[src/rtl/npuarc_to_sched_pkg.sv]
// Shared definitions for the timeout-monitor scheduler.
//   ch_state_e : per-channel sequencing state (IDLE/ACTIVE/TIMEOUT/CLOSE)
//   MAX_CH     : upper bound on channel count, sizes the priority encoder
//   lowest_set : index of the lowest set bit, used for first-error capture
package npuarc_to_sched_pkg;

  typedef enum logic [1:0] {
    CH_IDLE    = 2'd0,
    CH_ACTIVE  = 2'd1,
    CH_TIMEOUT = 2'd2,
    CH_CLOSE   = 2'd3
  } ch_state_e;

  localparam int unsigned MAX_CH = 16;

  // Scan from the top down so the lowest set index is the last write.
  function automatic logic [3:0] lowest_set(input logic [MAX_CH-1:0] vec);
    lowest_set = '0;
    for (int i = MAX_CH - 1; i >= 0; i--) begin
      if (vec[i]) lowest_set = 4'(i);
    end
  endfunction

endpackage

[src/rtl/npuarc_to_sched_ch.sv]
// Per-channel sequencer for one timeout monitor.
// Ports:
//   clk, rst_a              : clock, async active-high reset
//   cfg_en_i                : scheduler enable
//   tick_i                  : shared monitor clock enable (registered tick)
//   req_valid_i/req_done_i  : transaction issued / completed pulses
//   err_clr_i               : W1C pulse for this channel's error
//   to_flag_i               : timeout flag from the monitor
//   to_start_o/to_end_o     : registered monitor start/end levels
//   err_o                   : registered sticky error (channel in TIMEOUT)
//   err_d_o                 : next-cycle value of err_o, for first-error capture
//   state_o                 : current state, exposed for debug/checkers
// Interface semantics: all request inputs are single-cycle pulses sampled on
// every clk edge; there is no back-pressure, so a pulse the current state does
// not accept is dropped.
module npuarc_to_sched_ch
  import npuarc_to_sched_pkg::*;
(
  input  logic      clk,
  input  logic      rst_a,
  input  logic      cfg_en_i,
  input  logic      tick_i,
  input  logic      req_valid_i,
  input  logic      req_done_i,
  input  logic      err_clr_i,
  input  logic      to_flag_i,
  output logic      to_start_o,
  output logic      to_end_o,
  output logic      err_o,
  output logic      err_d_o,
  output ch_state_e state_o
);

  ch_state_e state_q, state_d;
  logic      start_q, end_q, err_q;

  always_comb begin
    state_d = state_q;
    case (state_q)
      CH_IDLE:    if (req_valid_i && cfg_en_i) state_d = CH_ACTIVE;
      // Completion beats a coincident timeout flag.
      CH_ACTIVE: begin
        if (req_done_i)      state_d = CH_CLOSE;
        else if (to_flag_i)  state_d = CH_TIMEOUT;
        else if (!cfg_en_i)  state_d = CH_CLOSE;
      end
      CH_TIMEOUT: if (err_clr_i) state_d = CH_CLOSE;
      // Hold end high until a tick so the monitor actually samples it.
      CH_CLOSE:   if (tick_i) state_d = CH_IDLE;
      default:    state_d = CH_IDLE;
    endcase
  end

  always_ff @(posedge clk or posedge rst_a) begin
    if (rst_a) begin
      state_q <= CH_IDLE;
      start_q <= 1'b0;
      end_q   <= 1'b0;
      err_q   <= 1'b0;
    end else begin
      state_q <= state_d;
      start_q <= (state_d == CH_ACTIVE) || (state_d == CH_TIMEOUT);
      end_q   <= (state_d == CH_CLOSE);
      err_q   <= (state_d == CH_TIMEOUT);
    end
  end

  assign to_start_o = start_q;
  assign to_end_o   = end_q;
  assign err_o      = err_q;
  assign err_d_o    = (state_d == CH_TIMEOUT);
  assign state_o    = state_q;

endmodule

[src/rtl/npuarc_to_sched.sv]
// Scheduler for a bank of NUM_CH timeout monitors: shared prescaled tick,
// per-channel start/end sequencing, sticky error status with first-error
// record and level interrupt.
// Ports:
//   clk, rst_a        : clock, async active-high reset
//   cfg_en            : scheduler enable (0 = tick every cycle, channels close)
//   cfg_prescale      : tick period minus 1
//   req_valid/req_done/err_clr : per-channel pulses
//   to_flag_i         : per-channel monitor timeout flags
//   tick_o            : registered clock enable to all monitors
//   to_start_o/to_end_o : per-channel monitor levels
//   err_status        : sticky per-channel timeout status
//   err_first_vld/err_first_id : first-error record
//   err_irq           : OR of err_status
module npuarc_to_sched
  import npuarc_to_sched_pkg::*;
#(
  parameter int NUM_CH     = 4,
  parameter int PRESCALE_W = 8,
  parameter int ID_W       = 2
) (
  input  logic                  clk,
  input  logic                  rst_a,
  input  logic                  cfg_en,
  input  logic [PRESCALE_W-1:0] cfg_prescale,
  input  logic [NUM_CH-1:0]     req_valid,
  input  logic [NUM_CH-1:0]     req_done,
  input  logic [NUM_CH-1:0]     err_clr,
  input  logic [NUM_CH-1:0]     to_flag_i,
  output logic                  tick_o,
  output logic [NUM_CH-1:0]     to_start_o,
  output logic [NUM_CH-1:0]     to_end_o,
  output logic [NUM_CH-1:0]     err_status,
  output logic                  err_first_vld,
  output logic [ID_W-1:0]       err_first_id,
  output logic                  err_irq
);

  // Prescaler. The compare is >= so lowering cfg_prescale below the running
  // count produces a tick on the next cycle instead of a full wrap.
  logic [PRESCALE_W-1:0] count_q, count_d;
  logic                  tick_q, tick_d;

  always_comb begin
    tick_d  = 1'b1;
    count_d = '0;
    if (cfg_en && (count_q < cfg_prescale)) begin
      tick_d  = 1'b0;
      count_d = count_q + 1'b1;
    end
  end

  always_ff @(posedge clk or posedge rst_a) begin
    if (rst_a) begin
      count_q <= '0;
      tick_q  <= 1'b0;
    end else begin
      count_q <= count_d;
      tick_q  <= tick_d;
    end
  end

  assign tick_o = tick_q;

  // Channel bank.
  logic [NUM_CH-1:0] err_next;
  ch_state_e         ch_state [NUM_CH];

  for (genvar g = 0; g < NUM_CH; g++) begin : g_ch
    npuarc_to_sched_ch u_ch (
      .clk         (clk),
      .rst_a       (rst_a),
      .cfg_en_i    (cfg_en),
      .tick_i      (tick_q),
      .req_valid_i (req_valid[g]),
      .req_done_i  (req_done[g]),
      .err_clr_i   (err_clr[g]),
      .to_flag_i   (to_flag_i[g]),
      .to_start_o  (to_start_o[g]),
      .to_end_o    (to_end_o[g]),
      .err_o       (err_status[g]),
      .err_d_o     (err_next[g]),
      .state_o     (ch_state[g])
    );
  end

  // First-error record. Captured from the next-cycle status so the record
  // appears together with err_status. Clearing the recorded channel drops
  // valid for one cycle; any other pending error is then re-captured.
  logic            first_vld_q, first_vld_d;
  logic [ID_W-1:0] first_id_q, first_id_d;

  always_comb begin
    first_vld_d = first_vld_q;
    first_id_d  = first_id_q;
    if (first_vld_q) begin
      if (err_clr[first_id_q] && err_status[first_id_q]) first_vld_d = 1'b0;
    end else if (|err_next) begin
      first_vld_d = 1'b1;
      first_id_d  = ID_W'(lowest_set(MAX_CH'(err_next)));
    end
  end

  always_ff @(posedge clk or posedge rst_a) begin
    if (rst_a) begin
      first_vld_q <= 1'b0;
      first_id_q  <= '0;
    end else begin
      first_vld_q <= first_vld_d;
      first_id_q  <= first_id_d;
    end
  end

  assign err_first_vld = first_vld_q;
  assign err_first_id  = first_id_q;
  assign err_irq       = |err_status;

endmodule

[config.mk]
export PLATFORM = asap7
export DESIGN_NAME = npuarc_to_sched
export DESIGN_NICKNAME = d
export VERILOG_FILES = /design/src/rtl/npuarc_to_sched_pkg.sv /design/src/rtl/npuarc_to_sched_ch.sv /design/src/rtl/npuarc_to_sched.sv
export SDC_FILE = /design/constraint.sdc
export NUM_CORES = 1
export LEC_CHECK = 0
export BUFFER_PORTS_ARGS = -buffer_cell BUFx2_ASAP7_75t_R
export CAP_MARGIN = 5
export CORE_AREA = 1 1 8.4 8.6
export CORNER = TC
export DETAILED_ROUTE_END_ITERATION = 8
export DIE_AREA = 0 0 9.4 9.6
export PLACE_DENSITY = 0.75
export SKIP_CTS_REPAIR_TIMING = 1
export SLEW_MARGIN = 20
export SYNTH_ARGS = -nofsm -noshare
export SYNTH_HDL_FRONTEND = slang
export SYNTH_SLANG_ARGS = --single-unit
[constraint.sdc]
# times in ps, capacitances in fF
create_clock -name clk -period 290 [get_ports clk]
set_input_delay 58 -clock clk [delete_from_list [all_inputs] [get_ports clk]]
set_output_delay 58 -clock clk [all_outputs]
set_load 2 [all_outputs]
==> out/results.txt, run 1 <==
Status = completed
TritonCTS clock tree = built
Crit share post-route = 0.9492
Most frequent cells in the layout = 48 x BUFx2, 33 x INVx1, 32 x DFFASRHQNx1, 32 x TIEHIx1, 16 x AND2x2
H-tree Lvls = 2
DRT Pass-1 Iters = 2
Seq/Total Area, Yosys = 0.4658
# clock sinks = 32
CP Max Fanout = 9
First-pass GRT wire length = 715 µm
Post-Place Cells = 307
IO Port Bufs = 43
Fmax = 3633 MHz
Commonest non-fill, non-tap cell in the layout = BUFx2
Core area = 53.54 µm²
CP most frequent cell = MAJx2
Crit path cell chain = AND2x2 -> MAJx2 -> MAJx2 -> MAJx2 -> OA211x2 -> AND2x2
Synth Register Bits = 32
Layout cell share with drive strength beyond 1 = 0.4138
Post-Route Skew = 4.550 ps
Total Wirelength = 449 µm
Min Hold Slack = 36.59 ps
I/O Pins = 44
Vias per inst = 5.571
CP startpoint kind = register
CTS buffer count = 5
Critical path class = reg2reg
Die ar. = 90.24 µm²
CTS clk-pin slew, worst paths = 30 ps
Pins over their slew limit = 0
Maximum Capacitance Violations = 0
Die Height = 9.600 µm
Number of setup violations in the final report = 0
Post-Synthesis Cells = 191
GR Util M4 = 0.03422
M2 Usage GRT = 0.1292
Worst slew pin tran = 95.09 ps
Synth unique cells = 31
Total track usage = 0.06419
RSZ-0062 raised after global routing = false
Critical Path AT = 322 ps
Nets = 287
Fin crit period = 275.3 ps
Tightest Hold Check Type = in2async
Clock Latency Late Sink = 51 ps
Peak supply drop = 3.835 mV
CP max stage cell = DFFASRHQNx1
Number of global-route vias before repair = 1685
Crit path largest cell delay = 80 ps
Gr busiest metal = M2
R2R cell count = 6
Final Hold Viols = 0
Worst path required time = 337 ps
WL/cell = 1.425 µm
Endpoint class of the critical path = register
Remaining DRCs = 0
CTS max path bufs = 2
Largest net degree at the start of global routing = 33
Row Count = 27
Die X = 9.400 µm
Post-Syn Area = 26.04 µm²
Layout overhead on the synthesized area = 22.96%
Non-filler cells in the finished layout = 315
Clk root buf = BUFx2
Vias = 1755
PD cells = 18930 mW/mm²
Initial Util = 0.4864
GRT Residual Overflow = 0
Global placement routability congestion = 0.5289
Initial drt markers = 10
N_diodes = 0
Power, Total = 0.6061 mW
GRT M3 Usage = 0.1259
Slew headroom = 0.7028
Static Leakage = 21.55 nW
DP HPWL = 371.7 µm
Final ANT Viol Nets = 0
Syn Area/Cell = 0.1363 µm²
Synth Warn # = 1
[per-stage QoR]
step / TNS (ps) / area [µm²] / worst slack (ps) / utilization
final: 0 / 32.02 / 14.74 / 0.5980
after global routing: 0 / 32.02 / 8.050 / 0.5980
after CTS: 0 / 32.02 / 14.31 / 0.5980
after detailed placement: 0 / 31.07 / 12.53 / 0.5803
after global placement: 0 / 31.07 / 13.91 / 0.5803
after floorplan: -1.607 / 27.41 / -1.607 / -
[Yosys cell counts]
| library cell | n | area (µm²) |
|---|---|---|
| BUFx6f | 3 | 0.4374 |
| OR3x1 | 10 | 0.8748 |
| INVx3 | 1 | 0.07290 |
| OA21x2 | 6 | 0.6124 |
| OR2x2 | 2 | 0.1750 |
| OR4x1 | 2 | 0.2041 |
| NOR2x2 | 1 | 0.1458 |
| XOR2x2 | 4 | 0.6415 |
| TIEHIx1 | 1 | 0.04374 |
| AND4x2 | 2 | 0.2333 |
| BUFx2 | 16 | 1.166 |
| AOI22x1 | 1 | 0.1458 |
| AND4x1 | 1 | 0.1021 |
| AO21x1 | 15 | 1.312 |
| INVx1 | 34 | 1.487 |
| AND3x1 | 7 | 0.6124 |
| AO32x1 | 1 | 0.1166 |
| MAJx2 | 6 | 0.7873 |
| XNOR2x2 | 2 | 0.3208 |
| OAI21x1 | 5 | 0.5832 |
| AOI21x1 | 3 | 0.3499 |
| BUFx4f | 2 | 0.2333 |
| OA211x2 | 5 | 0.5832 |
| INVx2 | 2 | 0.1166 |
| AO22x1 | 1 | 0.1312 |
| AND2x2 | 16 | 1.400 |
| OR5x1 | 1 | 0.1166 |
| NOR2x1 | 1 | 0.08748 |
| AO221x1 | 2 | 0.2916 |
| DFFASRHQNx1 | 32 | 12.13 |
| NAND2x1 | 6 | 0.5249 |
[report_power, final]
| group | leakage (nW) | total (mW) | switching [mW] | internal (mW) |
|---|---|---|---|---|
| clock network | 1.19 | 0.101 | 0.0435 | 0.0577 |
| registers | 5.36 | 0.218 | 0.0350 | 0.183 |
| logic | 15.0 | 0.287 | 0.146 | 0.141 |
[cells by family after synthesis]
logic type / count (synthesis) / share of synthesized area
buffers and inverters: 58 / 0.1349
AND/OR/NAND/NOR: 49 / 0.1719
AO/OA/AOI/OAI: 39 / 0.1585
flip-flops: 32 / 0.4658
XOR/XNOR: 6 / 0.03695
adder cells (fa/ha/maj): 6 / 0.03024
other: 1 / 0.001680
[flip-flops by register name, indices dropped and copies added (netlist names)]
register / count
count_q: 8
err_first_id: 2
err_first_vld: 1
g_ch.u_ch.err_o: 4
g_ch.u_ch.state_o: 8
g_ch.u_ch.to_end_o: 4
g_ch.u_ch.to_start_o: 4
tick_o: 1
[path summary, 6_finish.rpt]
| check | from | end | slack [ps] |
|---|---|---|---|
| max | count_q[0]$_DFF_PP0_ | count_q[5]$_DFF_PP0_ | 15 |
| min | rst_a | g_ch[0].u_ch.to_end_o$_DFF_PP0_ | 37 |
| max reg2reg | count_q[0]$_DFF_PP0_ | count_q[5]$_DFF_PP0_ | 15 |
| min reg2reg | err_first_id[0]$_DFFE_PP0P_ | err_first_id[0]$_DFFE_PP0P_ | 67 |
| max in group asynchronous | rst_a | g_ch[2].u_ch.to_start_o$_DFF_PP0_ | 223 |
| min in group clk | to_flag_i[1] | g_ch[1].u_ch.state_o[0]$_DFF_PP0_ | 46 |
[critical path: cells and delay by family, from the launching register on]
family          cells  cell delay [ps]
simple gates        2               62
flops               1               80
fa+ha+maj           3               83
compound gates      1               45
[layout make-up]
class,count,area (µm²)
Multi-Input combinational cell,100,10.35
Tie cell,32,1.400
Fill cell,309,21.52
Clock buffer,8,0.9477
Timing Repair Buffer,52,3.922
Sequential cell,32,12.13
Inverter,37,1.691
Tap cell,54,1.575
[per-layer routing]
| layer | vias to the layer above | routed length [µm] |
|---|---|---|
| M6 | 0 | 0 |
| M1 | 707 | - |
| M3 | 89 | 212 |
| M2 | 938 | 156 |
| M4 | 21 | 56 |
| M5 | 0 | 23 |
| M7 | - | 0 |
Note: power is estimated with default switching activity, not from simulation.
==> inputs of run 2 (changes only) <==
- PLACE_DENSITY: 0.75 -> 0.78
==> out/results.txt, run 2 (synthesis gave the netlist of run 1 again) <==
Total track usage = 0.06813
IO Port Bufs = 43
Final ANT Viol Nets = 0
CTS clk-pin slew, worst paths = 30 ps
Layout cell share with drive strength beyond 1 = 0.4138
Pins over their slew limit = 0
Remaining DRCs = 0
Initial drt markers = 10
# clock sinks = 32
I/O Pins = 44
Worst path required time = 338 ps
Final Hold Viols = 0
CTS max path bufs = 2
Maximum Capacitance Violations = 0
Final worst slack = 15.31 ps
H-tree Lvls = 2
Post-DP Area = 31.07 µm²
Fin util = 0.5931
Crit share post-route = 0.9472
Die ar. = 90.24 µm²
Nets = 287
Critical Path AT = 323 ps
DRT Pass-1 Iters = 2
First-pass GRT wire length = 763 µm
Slew headroom = 0.7057
Peak supply drop = 3.633 mV
Layout overhead on the synthesized area = 21.95%
Commonest non-fill, non-tap cell in the layout = BUFx2
Most frequent cells in the layout = 50 x BUFx2, 33 x INVx1, 32 x DFFASRHQNx1, 32 x TIEHIx1, 16 x AND2x2
Total Wirelength = 456 µm
Row Count = 27
Largest net degree at the start of global routing = 33
RSZ-0062 raised after global routing = false
CTS buffer count = 5
DP HPWL = 377.1 µm
CP startpoint kind = register
Vias = 1735
N_diodes = 0
Fin crit period = 274.7 ps
TritonCTS clock tree = built
Worst slew pin tran = 94.17 ps
Initial Util = 0.4864
Critical path class = reg2reg
Worst slack, placed = 12.25 ps
Static Leakage = 21.08 nW
Min Hold Slack = 36.80 ps
Clk root buf = BUFx2
Core area = 53.54 µm²
Status = completed
Clock Latency Late Sink = 51 ps
Tightest Hold Check Type = in2async
Number of global-route vias before repair = 1760
Number of setup violations in the final report = 0
GRT Residual Overflow = 0
Die Height = 9.600 µm
PD cells = 18340 mW/mm²
WL/cell = 1.448 µm
Endpoint class of the critical path = register
Vias per inst = 5.508
CP Max Fanout = 5
Post-Route Skew = 5.210 ps
# fillers = 319
Global placement routability congestion = 0.5234
Fmax = 3640 MHz
Die X = 9.400 µm
Final instance area = 31.76 µm²
## run 2: layer usage
metal	vias up	wire (µm)	track usage
M5	0	18	0.02434
M2	920	157	0.1304
M1	707	-	-
M3	87	226	0.1431
M4	21	54	0.03513
M7	-	0	0
M6	0	0	0
## run 2: final timing paths
path / startpoint / endpoint / slack [ps] / cells after the start
hold reg to reg: err_first_id[0]$_DFFE_PP0P_ / err_first_id[0]$_DFFE_PP0P_ / 69 / 1
hold / removal: rst_a / g_ch[0].u_ch.to_end_o$_DFF_PP0_ / 37 / 3
setup / recovery: g_ch[0].u_ch.state_o[1]$_DFF_PP0_ / err_first_vld$_DFF_PP0_ / 15 / 6
setup reg to reg: g_ch[0].u_ch.state_o[1]$_DFF_PP0_ / err_first_vld$_DFF_PP0_ / 15 / 6
max in group asynchronous: rst_a / g_ch[1].u_ch.state_o[1]$_DFF_PP0_ / 222 / 3
min in group clk: to_flag_i[1] / g_ch[1].u_ch.state_o[0]$_DFF_PP0_ / 49 / 3
## run 2: cell type report
cell class,instances,area (µm²),share of cell area
clock buffers,8,0.6853,0.02158
tie cells,32,1.400,0.04408
multi-input cells,100,10.35,0.3260
well taps,54,1.575,0.04959
repair buffers,52,3.922,0.1235
inverters,37,1.691,0.05326
flip-flops and latches,32,12.13,0.3820
## run 2: per-stage QoR
step | total power [mW] | TNS (ps) | std cells
final | 0.5823 | 0 | 315
after global routing | 0.6083 | 0 | 315
after CTS | 0.5874 | 0 | 315
after detailed placement | 0.5121 | 0 | 307
after global placement | 0.5061 | 0 | 307
after floorplan | 0.4967 | -1.607 | 222
## run 2: critical path: stages (launching register included)
cell and delay, ps:
DFFASRHQNx1 72, INVx2 18, OR4x1 34, OA211x2 37, OA211x2 44, OR5x1 48
OA21x2 19
## run 2: power breakdown
group	switching, mW	leakage [nW]	internal [mW]
combinational	0.145	15.0	0.141
clock	0.0417	0.716	0.0357
sequential	0.0354	5.36	0.183
